This design was run with a modified .lib file in place of the original IHP SG13G2 PDK's. Gate delays, capacitances and power were changed (see the excerpt below), so these are not the results of the original IHP SG13G2. The PDK's .lef, .gds and wire RC files are unchanged.

--- src/rtl/checker_entry_table.sv ---
// checker_entry_table: NCHK-entry expected-value table with next-valid search
// Ports: clk, reset_n (async, active-low; clears valid bits)
//        we/widx/waddr/wdata/wvalid  single write port
//        from -> found/nxt           lowest valid index >= from
//        sel  -> addr/data           combinational read port
module checker_entry_table #(
    parameter int NCHK = 4,
    parameter int AW   = 9,
    parameter int DW   = 16,
    parameter int IW   = 2,
    parameter int CW   = 3
) (
    input  logic          clk,
    input  logic          reset_n,
    input  logic          we,
    input  logic [IW-1:0] widx,
    input  logic [AW-1:0] waddr,
    input  logic [DW-1:0] wdata,
    input  logic          wvalid,
    input  logic [CW-1:0] from,
    output logic          found,
    output logic [IW-1:0] nxt,
    input  logic [IW-1:0] sel,
    output logic [AW-1:0] addr,
    output logic [DW-1:0] data
);
    logic [NCHK-1:0] valid;
    logic [AW-1:0]   addr_q [NCHK];
    logic [DW-1:0]   data_q [NCHK];

    always_ff @(posedge clk or negedge reset_n)
        if (!reset_n) valid <= '0;
        else if (we)  valid[widx] <= wvalid;

    always_ff @(posedge clk)
        if (we) begin
            addr_q[widx] <= waddr;
            data_q[widx] <= wdata;
        end

    // Walk downwards so the lowest qualifying index is the last one written.
    always_comb begin
        found = 1'b0;
        nxt   = '0;
        for (int j = NCHK - 1; j >= 0; j--)
            if (valid[j] && j >= int'(from)) begin
                found = 1'b1;
                nxt   = IW'(j);
            end
    end

    assign addr = addr_q[sel];
    assign data = data_q[sel];
endmodule

--- config.mk ---
export PLATFORM = ihp-sg13g2
export DESIGN_NAME = checker_entry_table
export DESIGN_NICKNAME = d
export VERILOG_FILES = /design/src/rtl/checker_entry_table.sv
export SDC_FILE = /design/constraint.sdc
export NUM_CORES = 1
export LEC_CHECK = 0
export BUFFER_PORTS_ARGS = -buffer_cell sg13g2_buf_1
export CAP_MARGIN = 20
export CORE_MARGIN = 20
export CORE_UTILIZATION = 40
export CTS_CLUSTER_DIAMETER = 40
export DETAILED_ROUTE_END_ITERATION = 7
export HOLD_SLACK_MARGIN = 0.03
export LIB_FILES = /design/modified/sg13g2_stdcell_typ_1p20V_25C.lib
export PLACE_DENSITY_LB_ADDON = 0.2
export REMOVE_ABC_BUFFERS = 1
export SLEW_MARGIN = 20
export SYNTH_ARGS = -nofsm -noshare
export SYNTH_HDL_FRONTEND = slang
export SYNTH_SLANG_ARGS = --single-unit
--- constraint.sdc ---
create_clock -name clk -period 0.9 [get_ports clk]
set_input_delay 0.135 -clock clk [delete_from_list [all_inputs] [get_ports clk]]
set_output_delay 0.135 -clock clk [all_outputs]
set_load 0.05 [all_outputs]
--- ihp-sg13g2_excerpts/config.mk ---
# From ihp-sg13g2/config.mk (excerpt)
# A value set with ?= is a default, which the design's own settings replace.
export DONT_USE_CELLS += \
sg13g2_lgcp_1 \
sg13g2_sighold \
sg13g2_slgcp_1 \
sg13g2_dfrbp_2
export IO_PLACER_V ?= Metal2
export IO_PLACER_H ?= Metal3
export CORE_MARGIN ?= 17.5
export PLACE_DENSITY ?= 0.65
export MIN_ROUTING_LAYER    ?= Metal2
export MAX_ROUTING_LAYER    ?= Metal5
--- ihp-sg13g2_excerpts/tech.lef ---
# From ihp-sg13g2/lef/sg13g2_tech.lef (excerpt)
LAYER Metal1
  TYPE ROUTING ;
  DIRECTION HORIZONTAL ;
  PITCH 0.42 ;
  WIDTH 0.16 ;
END Metal1
LAYER Metal2
  TYPE ROUTING ;
  DIRECTION VERTICAL ;
  PITCH 0.48 ;
  WIDTH 0.20 ;
END Metal2
LAYER Metal3
  TYPE ROUTING ;
  DIRECTION HORIZONTAL ;
  PITCH 0.42 ;
  WIDTH 0.20 ;
END Metal3
LAYER Metal4
  TYPE ROUTING ;
  DIRECTION VERTICAL ;
  PITCH 0.48 ;
  WIDTH 0.20 ;
END Metal4
LAYER Metal5
  TYPE ROUTING ;
  DIRECTION HORIZONTAL ;
  PITCH 0.42 ;
  WIDTH 0.20 ;
END Metal5
# From ihp-sg13g2/lef/sg13g2_stdcell.lef (excerpt)
SITE CoreSite
  CLASS CORE ;
  SIZE 0.48 BY 3.78 ;
END CoreSite
--- ihp-sg13g2_excerpts/setRC.tcl ---
# From ihp-sg13g2/setRC.tcl (excerpt)
# Resistance in kohm and capacitance in pF, per um of wire. Final timing uses extracted values instead.
set_layer_rc -layer Metal2 -resistance 2.53519E-03 -capacitance 1.69121E-04
set_layer_rc -layer Metal3 -resistance 1.54329E-03 -capacitance 1.82832E-04
set_layer_rc -layer Metal4 -resistance 6.31424E-04 -capacitance 1.66454E-04
set_layer_rc -layer Metal5 -resistance 6.84051E-04 -capacitance 8.57431E-05
set_wire_rc -signal -resistance 2.07259E-03 -capacitance 1.73072E-04
set_wire_rc -clock -resistance 2.48603E-03 -capacitance 1.44812E-04
--- ihp-sg13g2_excerpts/modified/cells.lib ---
/* modified .lib: these are not the original PDK's values */
/* An excerpt, not the whole library; the values are the modified ones that the flow read. It holds,
   for a selection of cell families, the type with the most total area after synthesis of run 1.
   Some cells of the worst setup path after synthesis of run 1 are included. Some of that path's
   arcs have their delay table, with only the index points near the path's slews and loads. Of an
   arc's conditions, only those that set its delay on the path are kept. Further tables are
   examples, with their first few index points only. Everything else is left out. */
/* /design/modified/sg13g2_stdcell_typ_1p20V_25C.lib (modified) */
library (sg13g2_stdcell_typ_1p20V_25C) {
  delay_model : table_lookup;
  capacitive_load_unit (1,pf);
  leakage_power_unit : "1pW";
  time_unit : "1ns";
  voltage_unit : "1V";
  nom_voltage : 1.2;
  power_lut_template (POWER_7x7ds1) {
    variable_1 : input_transition_time;
    variable_2 : total_output_net_capacitance;
  }
  lu_table_template (TIMING_DELAY_7x7ds1) {
    variable_1 : input_net_transition;
    variable_2 : total_output_net_capacitance;
  }
  power_lut_template (passive_POWER_7x1ds1) {
    variable_1 : input_transition_time;
  }
  cell (sg13g2_a221oi_1) {
    area : 14.5152;
    cell_leakage_power : 178.377;
    pin (Y) {
      direction : "output";
      function : "!((A1*A2)+(B1*B2)+C1)";
      max_capacitance : 0.3;
      timing () {
        related_pin : "B2";
        timing_sense : negative_unate;
        timing_type : combinational;
        when : "(A1 * !A2 * B1 * !C1)";
        cell_rise (TIMING_DELAY_7x7ds1) {
          index_1 ("0.0186, 0.0966, 0.174");
          index_2 ("0.0234, 0.039, 0.0648");
          values ( \
            "0.257796, 0.373089, 0.563464", \
            "0.283576, 0.399148, 0.590024", \
            "0.306046, 0.421759, 0.61238" \
          );
        }
      }
    }
    pin (A1) {
      direction : "input";
      capacitance : 0.00228424;
    }
    pin (A2) {
      direction : "input";
      capacitance : 0.0023119;
    }
    pin (B1) {
      direction : "input";
      capacitance : 0.00225189;
    }
    pin (B2) {
      direction : "input";
      capacitance : 0.00232585;
    }
    pin (C1) {
      direction : "input";
      capacitance : 0.00219904;
    }
  }
  cell (sg13g2_a22oi_1) {
    area : 10.8486;
    pin (Y) {
      direction : "output";
      function : "!((A1*A2)+(B1*B2))";
      max_capacitance : 0.3;
      timing () {
        related_pin : "A1";
        timing_sense : negative_unate;
        timing_type : combinational;
        when : "(A2 * B1)";
        cell_fall (TIMING_DELAY_7x7ds1) {
          index_1 ("0.0186, 0.0966, 0.174");
          index_2 ("0.001, 0.0234");
          values ( \
            "0.0373706, 0.117323", \
            "0.0639124, 0.152636", \
            "0.081032, 0.18406" \
          );
        }
      }
    }
    pin (A1) {
      direction : "input";
      capacitance : 0.00238978;
    }
    pin (A2) {
      direction : "input";
      capacitance : 0.00238368;
    }
    pin (B1) {
      direction : "input";
      capacitance : 0.00233916;
    }
    pin (B2) {
      direction : "input";
      capacitance : 0.00232185;
    }
  }
  cell (sg13g2_and3_1) {
    area : 12.7008;
    cell_leakage_power : 269.858;
    pin (X) {
      direction : "output";
      function : "(A*B*C)";
      max_capacitance : 0.3;
      timing () {
        related_pin : "A";
        timing_sense : positive_unate;
        timing_type : combinational;
        cell_rise (TIMING_DELAY_7x7ds1) {
          index_1 ("0.0186, 0.0966");
          index_2 ("0.001, 0.0234, 0.039");
          values ( \
            "0.0907994, 0.167163, 0.211566", \
            "0.122917, 0.199796, 0.24449" \
          );
        }
      }
    }
    pin (A) {
      direction : "input";
      capacitance : 0.00213;
    }
    pin (B) {
      direction : "input";
      capacitance : 0.0021121;
    }
    pin (C) {
      direction : "input";
      capacitance : 0.00211888;
    }
  }
  cell (sg13g2_buf_16) {
    area : 45.36;
    cell_leakage_power : 3061.71;
    pin (X) {
      direction : "output";
      function : "A";
      max_capacitance : 4.8;
      timing () {
        related_pin : "A";
        timing_sense : positive_unate;
        timing_type : combinational;
        cell_rise (TIMING_DELAY_7x7ds1) {
          index_1 ("0.0186, 0.0966, 0.174");
          index_2 ("0.001, 0.3744, 0.624");
          values ( \
            "0.038619, 0.08966, 0.120062", \
            "0.0645909, 0.116455, 0.146793", \
            "0.0814379, 0.134694, 0.164897" \
          );
        }
      }
      internal_power () {
        related_pin : "A";
        rise_power (POWER_7x7ds1) {
          index_1 ("0.0186, 0.0966");
          index_2 ("0.001, 0.3744");
          values ( \
            "0.0783748, 0.0872182", \
            "0.0771424, 0.0832805" \
          );
        }
      }
    }
    pin (A) {
      direction : "input";
      capacitance : 0.0115939;
    }
  }
  cell (sg13g2_dfrbpq_1) {
    area : 48.9888;
    cell_leakage_power : 1000.61;
    pin (Q) {
      direction : "output";
      function : "IQ";
      max_capacitance : 0.3;
      timing () {
        related_pin : "CLK";
        timing_sense : non_unate;
        timing_type : rising_edge;
        cell_rise (TIMING_DELAY_7x7ds1) {
          index_1 ("0.0186, 0.0966");
          index_2 ("0.001, 0.0234, 0.039");
          values ( \
            "0.115671, 0.163951, 0.196005", \
            "0.143473, 0.192179, 0.224319" \
          );
        }
      }
    }
    pin (CLK) {
      direction : "input";
      capacitance : 0.00238192;
      internal_power () {
        rise_power (passive_POWER_7x1ds1) {
          index_1 ("0.0186, 0.0966");
          values ( \
            "0.0145818, 0.0140719" \
          );
        }
      }
    }
    pin (D) {
      direction : "input";
      capacitance : 0.00122087;
    }
    pin (RESET_B) {
      direction : "input";
      capacitance : 0.00437453;
    }
    ff (IQ,IQN) {
      clear : "RESET_B'";
      clocked_on : "CLK";
      next_state : "D";
    }
  }
  cell (sg13g2_inv_1) {
    area : 5.4432;
    cell_leakage_power : 78.124;
    pin (Y) {
      direction : "output";
      function : "!(A)";
      max_capacitance : 0.3;
      timing () {
        related_pin : "A";
        timing_sense : negative_unate;
        timing_type : combinational;
        cell_rise (TIMING_DELAY_7x7ds1) {
          index_1 ("0.0186, 0.0966");
          index_2 ("0.001, 0.0234");
          values ( \
            "0.0111049, 0.0458443", \
            "0.02151, 0.0687847" \
          );
        }
      }
    }
    pin (A) {
      direction : "input";
      capacitance : 0.00232263;
    }
  }
  cell (sg13g2_mux2_1) {
    area : 18.144;
    cell_leakage_power : 500.068;
    pin (X) {
      direction : "output";
      function : "(!S*A0)+(S*A1)";
      max_capacitance : 0.3;
      timing () {
        related_pin : "A0";
        timing_sense : positive_unate;
        timing_type : combinational;
        cell_rise (TIMING_DELAY_7x7ds1) {
          index_1 ("0.0186, 0.0966, 0.174");
          index_2 ("0.001, 0.0234");
          values ( \
            "0.049768, 0.0942547", \
            "0.0721395, 0.116836", \
            "0.0873632, 0.132622" \
          );
        }
      }
      internal_power () {
        related_pin : "S";
        rise_power (POWER_7x7ds1) {
          index_1 ("0.0186, 0.0966, 0.174");
          index_2 ("0.001, 0.0234, 0.039");
          values ( \
            "0.00953061, 0.00993024, 0.00995911", \
            "0.0094347, 0.00981407, 0.00987539", \
            "0.00940194, 0.00970697, 0.00977165" \
          );
        }
      }
    }
    pin (A0) {
      direction : "input";
      capacitance : 0.00241908;
    }
    pin (A1) {
      direction : "input";
      capacitance : 0.00250961;
    }
    pin (S) {
      direction : "input";
      capacitance : 0.00439377;
    }
  }
  cell (sg13g2_nand3_1) {
    area : 9.072;
    cell_leakage_power : 133.393;
    pin (Y) {
      direction : "output";
      function : "!(A*B*C)";
      max_capacitance : 0.3;
      timing () {
        related_pin : "A";
        timing_sense : negative_unate;
        timing_type : combinational;
        cell_rise (TIMING_DELAY_7x7ds1) {
          index_1 ("0.0186, 0.0966");
          index_2 ("0.001, 0.0234, 0.039");
          values ( \
            "0.0187016, 0.0652527, 0.096817", \
            "0.0359848, 0.0966286, 0.129208" \
          );
        }
      }
    }
    pin (A) {
      direction : "input";
      capacitance : 0.00233261;
    }
    pin (B) {
      direction : "input";
      capacitance : 0.00243769;
    }
    pin (C) {
      direction : "input";
      capacitance : 0.00241313;
    }
  }
  cell (sg13g2_nor3_2) {
    area : 16.3296;
    cell_leakage_power : 302.707;
    pin (Y) {
      direction : "output";
      function : "!(A+B+C)";
      max_capacitance : 0.6;
      timing () {
        related_pin : "A";
        timing_sense : negative_unate;
        timing_type : combinational;
        cell_rise (TIMING_DELAY_7x7ds1) {
          index_1 ("0.0186, 0.0966, 0.174");
          index_2 ("0.001, 0.0468");
          values ( \
            "0.0628384, 0.247062", \
            "0.0854014, 0.271684", \
            "0.0987975, 0.291247" \
          );
        }
      }
    }
    pin (A) {
      direction : "input";
      capacitance : 0.00593248;
    }
    pin (B) {
      direction : "input";
      capacitance : 0.00592435;
    }
    pin (C) {
      direction : "input";
      capacitance : 0.00573901;
    }
  }
  cell (sg13g2_o21ai_1) {
    area : 9.072;
    cell_leakage_power : 245.682;
    pin (Y) {
      direction : "output";
      function : "!((A1+A2)*B1)";
      max_capacitance : 0.3;
      timing () {
        related_pin : "A1";
        timing_sense : negative_unate;
        timing_type : combinational;
        cell_rise (TIMING_DELAY_7x7ds1) {
          index_1 ("0.0186, 0.0966");
          index_2 ("0.001, 0.0234");
          values ( \
            "0.0427786, 0.143121", \
            "0.0610229, 0.16386" \
          );
        }
      }
    }
    pin (A1) {
      direction : "input";
      capacitance : 0.00259609;
    }
    pin (A2) {
      direction : "input";
      capacitance : 0.00257226;
    }
    pin (B1) {
      direction : "input";
      capacitance : 0.00247142;
    }
  }
  cell (sg13g2_tiehi) {
    area : 7.2576;
    cell_leakage_power : 69.6793;
    pin (L_HI) {
      direction : "output";
      function : "1";
    }
  }
}
(results with the modified .lib)
== Word-level counts from Yosys, hierarchy flattened ==
Memories as Yosys holds them, arrays and structs flattened.
Cells that the tools add are included.

* Memories kept: 2
* Output and inout bits: 28
* Word-level logic and storage cells: 27
* Bits in writable memories: 100
* Flip-flop bits (word level): 4

{| class="wikitable"
|+ Memory list
! memory !! depth !! width !! read ports !! clocked after memory_dff !! wr ports !! line !! text
|-
| data_q || 4 || 16 || 1 || 0 || 1 || 29 || <nowiki>logic [DW-1:0] data_q [NCHK];</nowiki>
|-
| addr_q || 4 || 9 || 1 || 0 || 1 || 28 || <nowiki>logic [AW-1:0] addr_q [NCHK];</nowiki>
|}

* Reduce and logical (&&, ||, !) cells: 5
* $lt $le $gt $ge: 6
* Mux-type cells: 13

{| class="wikitable"
|+ Operators with widths
! kind !! count
|-
| $mux W2 || 4
|-
| $mux W1 || 7
|-
| $ge A1 B3 Y1 const A || 2
|-
| $ge A2 B3 Y1 const A || 2
|-
| $logic_and A1 B1 Y1 || 5
|-
| $bwmux W4 || 1
|-
| $lt A2 B3 Y1 const B || 1
|-
| $demux W1 S2 || 1
|-
| $ge A2 B1 Y1 const B || 1
|}

== Depth between registers and ports, before layout ==
Gate-level depths: netlist of run 1.

* Word-level depth: 6
* Depth in mapped cells: 5
* Mapped depth without buffers: 3

== Worst setup path after synthesis of run 1 ==
No wires, ideal clock.

* Path kind: in2out
* Start: in from[1]
* End: out nxt[0]
* Data arrival time: 648 ps
* Cell stages on the path: 3
* Slack: 117 ps
* Cells stage by stage: inv_1 > a22oi_1 > a221oi_1

* Word-level cells in the longest chain between the ends: 6
* Elaborated cells on any way between the ends: 12
* Those cells by class: 4 x order compare; 4 x mux; 4 x reduce/logical

{| class="wikitable"
|+ RTL lines
! what !! line !! text
|-
| from (decl) || 20 || <nowiki>input logic [CW-1:0] from,</nowiki>
|-
| $ge A2 B3 Y1 || 46 || <nowiki>if (valid[j] && j >= int'(from)) begin</nowiki>
|-
| $logic_and A1 B1 Y1 || 46 ||
|-
| $mux W2 (3 in series) || 46 ||
|-
| $mux W2 * || 46 ||
|-
| to (decl) || 22 || <nowiki>output logic [IW-1:0] nxt,</nowiki>
|}

Every way passes the cells marked *; elsewhere a longest branch is shown, timed or not.

== Final worst setup path of run 1 ==
* Start: reg valid[0]
* End: out nxt[1]

* Word-level cells in the longest chain between the ends: 2

{| class="wikitable"
|+ RTL lines
! what !! line !! text
|-
| from (decl) || 27 || <nowiki>logic [NCHK-1:0] valid;</nowiki>
|-
| from (signal, indexed assignment) || 33 || <nowiki>else if (we) valid[widx] <= wvalid;</nowiki>
|-
| $logic_and A1 B1 Y1 || 46 ||
|-
| $mux W2 || 46 ||
|}

No other way between the ends.

== Use of the excerpt's cells after synthesis of run 1 ==
{| class="wikitable"
|+ Instances and area
! library cell !! count !! total area (um^2)
|-
| dfrbpq_1 || 104 || 5,094.8
|-
| mux2_1 || 104 || 1,887.0
|-
| buf_16 || 6 || 272.2
|-
| nor3_2 || 2 || 32.7
|-
| nand3_1 || 3 || 27.2
|-
| o21ai_1 || 2 || 18.1
|-
| inv_1 || 3 || 16.3
|-
| a221oi_1 || 1 || 14.5
|-
| and3_1 || 1 || 12.7
|-
| a22oi_1 || 1 || 10.8
|-
| tiehi || 1 || 7.3
|-
| other types (11) || 44 || 1,237.4
|-
| total || 272 || 8,631.1
|}

== Cell delays on the worst setup path before layout of run 1 ==
No wires, ideal clock.

* Path kind: in2out
* Arrival at the input port: 0.1350 ns

{| class="wikitable"
|+ Arc by arc
! library cell !! timing arc !! transitions !! input transition (ns) !! fanout !! load capacitance (pF) !! cell delay (ns) !! arrival at the output (ns)
|-
| inv_1 || A -> Y || fall -> rise || 0.0000 || 2 || 0.0046 || 0.0138 || 0.1488
|-
| a22oi_1 || A1 -> Y || rise -> fall || 0.0126 || 1 || 0.0023 || 0.0398 || 0.1886
|-
| a221oi_1 || B2 -> Y || fall -> rise || 0.0348 || 1 || 0.0500 || 0.4597 || 0.6483
|}

* Data arrival time: 0.6483 ns
* Data required time: 0.7650 ns
* Slack: 0.1167 ns

(results with the modified .lib)
==> qor.yml, run 1 <==
status:
  status: "finished, violations left"
  failed_checks: "fanout limit"
hold_path:
  hold_class: "input pin to flop"
  hold_end: "data_q[3][2]$_DFFE_PP_"
  min_from: "wdata[2]"
  hold_depth: 2
finish:
  synthToLayoutAreaGrowth_pct: 20.5
  fin_cells: 469
  utilization: 0.494
  fin_area_um2: 10400
  num-nets-final: 499
  multiInputGateArea_um2: 3000
  diodes: 0
  ff_latch_area_um2: 5090
  drive_gt1_frac: 0.0810
  final_cell_mix: "mux2_1, dfrbpq_1, tiehi, buf_1, mux4_1"
  nFillCells: 1153
placement:
  io_buffer_count: 63
  numPlacedInstances: 444
  routabilityCongestion: 0.495
  place_area_um2: 9530
  pre_cts_ws_ps: 40.2
  hpwl_mm: 10.7
sta:
  fin_skew_ps: 0
  grt_setup_unrepaired: "no"
  fanout_violations: 1
  setup_viol: 0
  holdWs_ps: 120
  maxSlewViolCount: 0
  hold_viol: 0
  layout_setup_ws_ps: 66.7
  min_period_ps: 833
  timing.final.crit_share: 0.926
  timing.setup.tns_ps: 0
  fmax_ghz: 1.20
  relSlewSlack: 0.918
  tightest_slew_ps: 205
global_routing:
  grt_overflow: 0
  antenna_found_initial: 0
  grt_pass1_vias: 2970
  grt_max_degree: 17
  grt_use_total: 0.0558
  grt_pass1_wl_mm: 21.0
logic_synthesis:
  synth_xor_area_frac: 0
  synth_area_leaders: "dfrbpq_1, mux2_1, mux4_1, buf_16, buf_8"
  synth_seq_cells: 104
  ys_types: 22
  synth_seq_area_share: 0.590
  synth_top_area_frac: 0.590
  synth-warning-count: 1
  syn_area_um2: 8630
  syn_area_per_cell_um2: 31.7
  synth_comb_area_leader: "multiplexers"
  synth_mux_area_frac: 0.329
  synth_simple_gate_area_frac: 0.0111
  ys.flop_type: "dfrbpq_1"
  yosysTopAreaCell: "dfrbpq_1"
  syn_inst: 272
  synth-compound-area-share: 0.00756
power:
  vdd_drop_max_v: 0.00977
  finalPower_mw: 15.9
  p_int_mw: 13.6
  p_per_area_nw_per_um2: 1530
  p_sw_frac: 0.141
  pwr-share-comb: 0.108
  power_leakage_nw: 989
  pwr-share-seq: 0.623
  switchingPower_mw: 2.24
  p_clk_frac: 0.269
clock_network:
  post-cts-setup-buffers: 0
  cts-root-buf: "buf_8"
  clock_latency_ps: 160
  cts_sinks: 104
  cts_max_path_buffers: 2
  cts_tree: "built"
  holdBufCountCts: 0
  cts.clk_slew.worst_paths_ps: 20
  cts_resized: 0
  cts_buffers: 17
  htreeDepth: 4
route:
  drc: 0
  via_count: 2553
  wl_metal2_mm: 7.43
  wl_metal3_mm: 6.25
  vias_per_cell: 5.44
  wire_per_inst_um: 29.2
  drtAntennaViolNets: 0
  routed-wl-metal4_um: 28
  drt_iter0_drc: 77
  drt-total-wl_mm: 13.7
  dr.pass1.iters: 5
floorplan:
  pin_count: 64
  dieArea_um2: 34900
  die_height_um: 187
  num_rows: 38
  fp.dieW_um: 187
  core_area_um2: 21000
  initial_core_util: 0.410
  tapCellCount: 0
worst_setup_path:
  crit_slowest_cell: "buf_1"
  reg2reg_depth: 1
  path_cells: "nor2b_1 > o21ai_1 > and3_1 > buf_1"
  r2r-start: "valid[2]$_DFFE_PN0P_"
  reg2reg_to: "valid[2]$_DFFE_PN0P_"
  cp-start-kind: "flop"
  critPathCaptureType: "output port"
  path_delay_family: "simple AND/OR/NAND/NOR gates"
  critPathRequiredTime_ps: 760
  cp_slowest_stage_delay_ps: 140
  path_class: "flop to output port"
  worst_ep_arrival_time_ps: 700
  r2r_slack_ps: 580
  critPathBufInv: 1
  critPathMaxFanout: 2
job:
  cap_violations: 0
-- state kept, by name, summed over array words and instances, names as in the netlist --
register  count
addr_q       36
data_q       64
valid         4
-- cell usage after synthesis (2+ instances only) --
master / n
nand3_1: 3
mux2_1: 104
o21ai_1: 2
nor3_2: 2
buf_8: 7
buf_4: 2
inv_1: 3
mux4_1: 25
dfrbpq_1: 104
buf_16: 6
buf_2: 3
-- layout make-up --
type | instances | share of cell area
multi-input cells | 144 | 0.289
tie cells | 100 | 0.0698
inverters | 5 | 0.00332
flip-flops and latches | 104 | 0.490
repair buffers | 91 | 0.0651
clock buffers | 25 | 0.0832
-- per-layer routing --
layer	track usage	vias to the layer above	part of all wire
Metal1	-	1412	-
Metal2	0.137	1133	0.54
Metal3	0.0909	8	0.46
Metal4	0	0	0.0020
Metal5	0	-	0
-- worst max path at each step --
stage	cells after the start	to	slack [ps]	startpoint
6_report	4	nxt[1]	70	valid[0]$_DFFE_PN0P_
5_1_grt	5	data[8]	10	sel[0]
4_1_cts	4	addr[7]	40	sel[0]
3_5_place_dp	4	addr[7]	40	sel[0]
3_3_place_gp	5	data[8]	60	sel[0]
2_1_floorplan	3	addr_q[0][0]$_DFFE_PP_	-20	we
-- cells by family (layout without fill, tap and decap cells) --
logic type      Yosys count  count (layout)
compound gates            6               6
other cells               1             100
simple gates              9               9
mux                     129             129
buf+inv                  23             121
flops                   104             104
-- power by group through the flow --
stage / logic (mW) / clock network, mW / registers, mW
after global routing: 1.86 / 4.49 / 9.97
after global placement: 1.71 / 0 / 9.92
after detailed placement: 1.74 / 0 / 9.95
after floorplan: 1.35 / 0 / 9.82
after CTS: 1.75 / 4.35 / 9.91
final: 1.72 / 4.27 / 9.89
Power figures use the tool's default switching activity.
==> inputs of run 2 (changes only) <==
--- a/config.mk
+++ b/config.mk
@@ -6,7 +6,6 @@
 export NUM_CORES = 1
 export LEC_CHECK = 0
 export BUFFER_PORTS_ARGS = -buffer_cell sg13g2_buf_1
-export CAP_MARGIN = 20
 export CORE_MARGIN = 20
 export CORE_UTILIZATION = 40
 export CTS_CLUSTER_DIAMETER = 40
@@ -14,8 +13,6 @@
 export HOLD_SLACK_MARGIN = 0.03
 export LIB_FILES = /design/modified/sg13g2_stdcell_typ_1p20V_25C.lib
 export PLACE_DENSITY_LB_ADDON = 0.2
-export REMOVE_ABC_BUFFERS = 1
-export SLEW_MARGIN = 20
 export SYNTH_ARGS = -nofsm -noshare
 export SYNTH_HDL_FRONTEND = slang
 export SYNTH_SLANG_ARGS = --single-unit
(results with the modified .lib)
==> qor.yml, run 2 (same netlist as run 1, synthesis figures left out) <==
status:
  status: "finished, violations left"  # unchanged
  failed_checks: "fanout limit"  # unchanged
clock_network:
  cts.clk_slew.worst_paths_ps: 20  # about the same
  cts_buffers: 17  # unchanged
  cts_max_path_buffers: 2  # unchanged
  cts-root-buf: "buf_8"  # unchanged
  htreeDepth: 4  # unchanged
  clock_latency_ps: 160  # about the same
  holdBufCountCts: 0  # unchanged
  post-cts-setup-buffers: 0  # unchanged
  cts_tree: "built"  # unchanged
  cts_resized: 0  # unchanged
  cts_sinks: 104  # unchanged
sta:
  fmax_ghz: 1.22  # was 1.20 GHz
  fin_skew_ps: 0  # unchanged
  timing.final.crit_share: 0.909  # was 0.926
  timing.setup.tns_ps: 0  # unchanged
  grt_setup_unrepaired: "no"  # unchanged
  min_period_ps: 818  # was 833 ps
  hold_viol: 0  # unchanged
  fanout_violations: 1  # unchanged
  layout_setup_ws_ps: 82.3  # was 66.7 ps
  relSlewSlack: 0.933  # was 0.918
  maxSlewViolCount: 0  # unchanged
  setup_viol: 0  # unchanged
  tightest_slew_ps: 169  # was 205 ps
worst_setup_path:
  critPathMaxFanout: 2  # unchanged
  cp_slowest_stage_delay_ps: 140  # about the same
  critPathCaptureType: "output port"  # unchanged
  worst_ep_arrival_time_ps: 680  # was 700 ps
  path_cells: "nor2b_1 > o21ai_1 > and3_1 > buf_1"  # unchanged
  crit_cells: 4  # unchanged
  path_delay_family: "simple AND/OR/NAND/NOR gates"  # unchanged
  path_class: "flop to output port"  # unchanged
  reg2reg_depth: 1  # unchanged
  critPathBufInv: 1  # unchanged
  critPathRequiredTime_ps: 760  # about the same
  cp-start-kind: "flop"  # unchanged
  crit_slowest_cell: "buf_1"  # unchanged
finish:
  nFillCells: 1134  # was 1153
  largest_reg_flops: 64  # unchanged
  num-nets-final: 507  # was 499
  biggestRegsByFlops: "data_q (64), addr_q (36), valid (4)"  # unchanged
  drive_gt1_frac: 0.0985  # was 0.0810
  diodes: 0  # unchanged
  top_register: "data_q"  # unchanged
  final_cell_mix: "mux2_1, dfrbpq_1, tiehi, buf_1, mux4_1"  # unchanged
  synthToLayoutAreaGrowth_pct: 21.3  # was 20.5%
  fin_cells: 477  # was 469
  multiInputGateArea_um2: 3000  # unchanged
  ff_latch_area_um2: 5090  # unchanged
hold_path:
  hold_depth: 2  # unchanged
  hold_class: "input pin to flop"  # unchanged
route:
  drt_iter0_drc: 86  # was 77
  wire_per_inst_um: 28.7  # was 29.2 um
  drt-total-wl_mm: 13.7  # about the same
  drc: 0  # unchanged
  via_count: 2567  # was 2553
  drtAntennaViolNets: 0  # unchanged
  dr.pass1.iters: 4  # was 5
  vias_per_cell: 5.38  # was 5.44
power:
  finalPower_mw: 15.9  # about the same
  vdd_drop_max_v: 0.0175  # was 0.00977 V
  power_leakage_nw: 991  # was 989 nW
  p_per_area_nw_per_um2: 1520  # was 1530 nW/um2
placement:
  routabilityCongestion: 0.481  # was 0.495
  hpwl_mm: 10.8  # was 10.7 mm
  io_buffer_count: 63  # unchanged
  pre_cts_ws_ps: 86.3  # was 40.2 ps
  numPlacedInstances: 452  # was 444
job:
  cap_violations: 0  # unchanged
global_routing:
  grt_pass1_vias: 2975  # was 2970
  grt_use_total: 0.0556  # was 0.0558
  grt_max_degree: 17  # unchanged
  antenna_found_initial: 0  # unchanged
  grt_overflow: 0  # unchanged
  grt_pass1_wl_mm: 21.1  # was 21.0 mm
floorplan:
  initial_core_util: 0.410  # unchanged
  core_area_um2: 21000  # unchanged
  dieArea_um2: 34900  # unchanged
  tapCellCount: 0  # unchanged
  die_height_um: 187  # unchanged
  fp.dieW_um: 187  # unchanged
  num_rows: 38  # unchanged
  pin_count: 64  # unchanged
-- run 2: changes by cell type in the layout (fill, tap and decap cells not counted) --
| cell | delta |
|---|---|
| buf_1 | -1 |
| buf_2 | +9 |
-- run 2: per-stage QoR --
| step | util | hold WS (ps) | cell area, um2 |
|---|---|---|---|
| 2_1_floorplan | - | 204 | 9350 |
| 3_3_place_gp | 0.457 | 211 | 9610 |
| 3_5_place_dp | 0.457 | 212 | 9610 |
| 4_1_cts | 0.498 | 107 | 10500 |
| 5_1_grt | 0.498 | 106 | 10500 |
| 6_report | 0.498 | 119 | 10500 |
-- run 2: path summary, 6_finish.rpt --
path                                 startpoint                      to  slack [ps]
max                        valid[0]$_DFFE_PN0P_                  nxt[1]          80
min                                    wdata[3]  data_q[2][3]$_DFFE_PP_         120
max reg2reg                valid[3]$_DFFE_PN0P_    valid[3]$_DFFE_PN0P_         590
min reg2reg                valid[0]$_DFFE_PN0P_    valid[0]$_DFFE_PN0P_         210
max in group asynchronous               reset_n    valid[1]$_DFFE_PN0P_         750
min in group asynchronous               reset_n    valid[3]$_DFFE_PN0P_         130
-- run 2: power breakdown --
part,internal (mW),switching (mW)
clock,3.17,1.12
combinational,0.861,0.862
sequential,9.63,0.267
total,13.7,2.25
-- run 2: cell type report --
class | instances | area share
Multi-Input combinational cell | 144 | 0.287
Inverter | 5 | 0.00329
Timing Repair Buffer | 99 | 0.0717
Sequential cell | 104 | 0.486
Clock buffer | 25 | 0.0826
Tie cell | 100 | 0.0693
-- run 2: layer usage --
metal | share of wire | global-route usage | up-vias | routed length [um]
Metal4 | 0.0033 | 0 | 0 | 45
Metal2 | 0.60 | 0.148 | 1124 | 8270
Metal5 | 0 | 0 | - | 0
Metal3 | 0.39 | 0.0816 | 9 | 5370
Metal1 | - | - | 1434 | -
==> inputs of run 3 (changes only) <==
--- a/config.mk
+++ b/config.mk
@@ -5,6 +5,7 @@
 export SDC_FILE = /design/constraint.sdc
 export NUM_CORES = 1
 export LEC_CHECK = 0
+export ABC_AREA = 1
 export BUFFER_PORTS_ARGS = -buffer_cell sg13g2_buf_1
 export CORE_MARGIN = 20
 export CORE_UTILIZATION = 40
(results with the modified .lib)
==> qor.yml, run 3 <==
route:
  drt_iter0_drc: 181  # was 86
  vias_per_cell: 5.26  # was 5.38
  drt-total-wl_mm: 16.1  # was 13.7 mm
  wire_per_inst_um: 21.0  # was 28.7 um
  dr.pass1.iters: 4  # unchanged
  wl_metal3_mm: 7.11  # was 5.37 mm
  routed-wl-metal4_um: 140  # was 45 um
  via_count: 4039  # was 2567
  drtAntennaViolNets: 0  # unchanged
  drc: 0  # unchanged
  wl_metal2_mm: 8.90  # was 8.27 mm
finish:
  final_cell_mix: "o21ai_1, nand2_1, dfrbpq_1, tiehi, buf_1"  # was mux2_1, dfrbpq_1, tiehi, buf_1, mux4_1
  top_register: "data_q"  # unchanged
  synthToLayoutAreaGrowth_pct: 17.6  # was 21.3%
  diodes: 0  # unchanged
  biggestRegsByFlops: "data_q (64), addr_q (36), valid (4)"  # unchanged
  mostFrequentLayoutCell: "o21ai_1"
  drive_gt1_frac: 0.0911  # was 0.0985
  fin_area_um2: 11000  # was 10500 um2
  num-nets-final: 798  # was 507
  largest_reg_flops: 64  # unchanged
hold_path:
  hold_class: "input pin to flop"  # unchanged
  hold_depth: 3  # was 2
job:
  cap_violations: 0  # unchanged
floorplan:
  pin_count: 64  # unchanged
  tapCellCount: 0  # unchanged
  dieArea_um2: 37100  # was 34900 um2
  num_rows: 39  # was 38
  die_height_um: 193  # was 187 um
  core_area_um2: 22400  # was 21000 um2
  fp.dieW_um: 193  # was 187 um
  initial_core_util: 0.415  # was 0.410
worst_setup_path:
  worst_ep_arrival_time_ps: 670  # was 680 ps
  crit_end: "data[11]"  # was nxt[1]
  cp_slowest_stage_delay_ps: 110  # was 140 ps
  reg2reg_to: "data_q[3][3]$_DFFE_PP_"  # was valid[3]$_DFFE_PN0P_
  reg2reg_depth: 2  # was 1
  cp-startpoint: "sel[0]"  # was valid[0]$_DFFE_PN0P_
  critPathRequiredTime_ps: 760  # about the same
  cp-start-kind: "input pin"  # was flop
  path_cells: "buf_1 > buf_2 > buf_2 > o21ai_1 > inv_1 > o21ai_1 > o21ai_1 > buf_2"  # was nor2b_1 > o21ai_1 > and3_1 > buf_1
  critPathMaxFanout: 8  # was 2
  path_class: "input pin to output port"  # was flop to output port
  r2r-start: "data_q[3][3]$_DFFE_PP_"  # was valid[3]$_DFFE_PN0P_
  crit_slowest_cell: "buf_2"  # was buf_1
  critPathCaptureType: "output port"  # unchanged
  r2r_slack_ps: 600  # was 590 ps
placement:
  hpwl_mm: 12.6  # was 10.8 mm
  io_buffer_count: 63  # unchanged
  place_area_um2: 10100  # was 9610 um2
  routabilityCongestion: 0.498  # was 0.481
clock_network:
  cts-root-buf: "buf_8"  # unchanged
  holdBufCountCts: 0  # unchanged
  htreeDepth: 4  # unchanged
  cts_resized: 0  # unchanged
  clock_latency_ps: 160  # about the same
  cts.clk_slew.worst_paths_ps: 20  # about the same
  cts_tree: "built"  # unchanged
  cts_buffers: 17  # unchanged
  cts_max_path_buffers: 2  # unchanged
  cts_sinks: 104  # unchanged
  post-cts-setup-buffers: 0  # unchanged
global_routing:
  grt_overflow: 0  # unchanged
  grt_use_total: 0.0620  # was 0.0556
  grt_pass1_vias: 4290  # was 2975
  antenna_found_initial: 0  # unchanged
  grt_max_degree: 17  # unchanged
  grt_pass1_wl_mm: 26.3  # was 21.1 mm
sta:
  fin_skew_ps: 0  # unchanged
  timing.setup.tns_ps: 0  # unchanged
  grt_setup_unrepaired: "no"  # unchanged
  hold_viol: 0  # unchanged
  fanout_violations: 1  # unchanged
  timing.final.crit_share: 0.893  # was 0.909
  fmax_ghz: 1.24  # was 1.22 GHz
  maxSlewViolCount: 0  # unchanged
  relSlewSlack: 0.923  # was 0.933
  tightest_slew_ps: 192  # was 169 ps
  min_period_ps: 803  # was 818 ps
  holdWs_ps: 96.9  # was 119 ps
  setup_viol: 0  # unchanged
status:
  status: "finished, violations left"  # unchanged
  failed_checks: "fanout limit"  # unchanged
power:
  p_int_mw: 13.2  # was 13.7 mW
  switchingPower_mw: 2.21  # was 2.25 mW
  pwr-share-comb: 0.094  # was 0.108
  pwr-share-seq: 0.627  # was 0.622
  vdd_drop_max_v: 0.0120  # was 0.0175 V
  p_sw_frac: 0.143  # was 0.141
  p_clk_frac: 0.279  # was 0.270
  p_per_area_nw_per_um2: 1410  # was 1520 nW/um2
  power_leakage_nw: 1030  # was 991 nW
logic_synthesis:
  syn_area_per_cell_um2: 16.6  # was 31.7 um2
  synth_seq_area_share: 0.547  # was 0.590
  syn_inst: 561  # was 272
  synth.most_common_cell: "o21ai_1"
  ys.flop_type: "dfrbpq_1"  # unchanged
  synth-warning-count: 1  # unchanged
  syn_area_um2: 9320  # was 8630 um2
  synth_top_area_frac: 0.547  # was 0.590
  yosys-top-cells-count: "o21ai_1, nand2_1, dfrbpq_1"  # was dfrbpq_1, mux2_1, mux4_1
  synth_area_leaders: "dfrbpq_1, o21ai_1, nand2_1, buf_8, inv_1"  # was dfrbpq_1, mux2_1, mux4_1, buf_16, buf_8
  ys_types: 14  # was 22
  synth_seq_cells: 104  # unchanged
  yosysTopAreaCell: "dfrbpq_1"  # unchanged
==> run 3: cell types whose count changed after synthesis, sizes merged, moves of 2 or more <==
cell	previous run	this run
mux2	104	0
nand2	1	119
mux4	25	0
nor3	2	0
nor2	1	26
inv	5	63
o21ai	2	205
buf	18	40
==> run 3: how the worst min path moves through the flow <==
stage / endpoint / start / slack, ps
2_1_floorplan: valid[0]$_DFFE_PN0P_ / valid[0]$_DFFE_PN0P_ / 180
3_3_place_gp: data_q[3][8]$_DFFE_PP_ / data_q[3][8]$_DFFE_PP_ / 190
3_5_place_dp: data_q[2][6]$_DFFE_PP_ / data_q[2][6]$_DFFE_PP_ / 190
4_1_cts: data_q[1][8]$_DFFE_PP_ / wdata[8] / 80
5_1_grt: data_q[0][7]$_DFFE_PP_ / wdata[7] / 80
6_report: data_q[1][8]$_DFFE_PP_ / wdata[8] / 100
==> run 3: critical path: cells and delay by family <==
family,cells,cell delay (ps)
compound gates,3,110
buf+inv,5,430
==> run 3: final cells by class <==
type	count	area, um2
flip-flops and latches	104	5090
multi-input cells	353	2950
inverters	63	356
clock buffers	25	865
tie cells	100	726
fillers	1361	11500
repair buffers	123	960
==> run 3: power by group through the flow <==
stage               clock, mW  sequential (mW)  combinational, mW
floorplan                   0             9.64               1.20
global placement            0             9.70               1.42
detailed placement          0             9.72               1.46
CTS                      4.38             9.68               1.47
global route             4.54             9.73               1.64
finish                   4.31             9.68               1.46
==> run 3: kinds of logic after synthesis <==
kind of cell / Yosys count / share of synthesized area
flops: 104 / 0.547
simple gates: 148 / 0.117
other cells: 1 / 0.000779
compound gates: 205 / 0.200
buf+inv: 103 / 0.136
==> run 3: metrics by stage <==
step | total power, mW | instances | utilization | setup WS, ps
6_report | 15.4 | 768 | 0.488 | 96.6
5_1_grt | 15.9 | 768 | 0.488 | 25.2
4_1_cts | 15.5 | 768 | 0.488 | 77.2
3_5_place_dp | 11.2 | 743 | 0.450 | 78.2
3_3_place_gp | 11.1 | 743 | 0.450 | 93.2
2_1_floorplan | 10.8 | 660 | - | 221
==> run 3: metal layers <==
metal,track usage,part of all wire
Metal2,0.155,0.55
Metal3,0.0990,0.44
Metal4,0,0.0087
Metal5,0,0
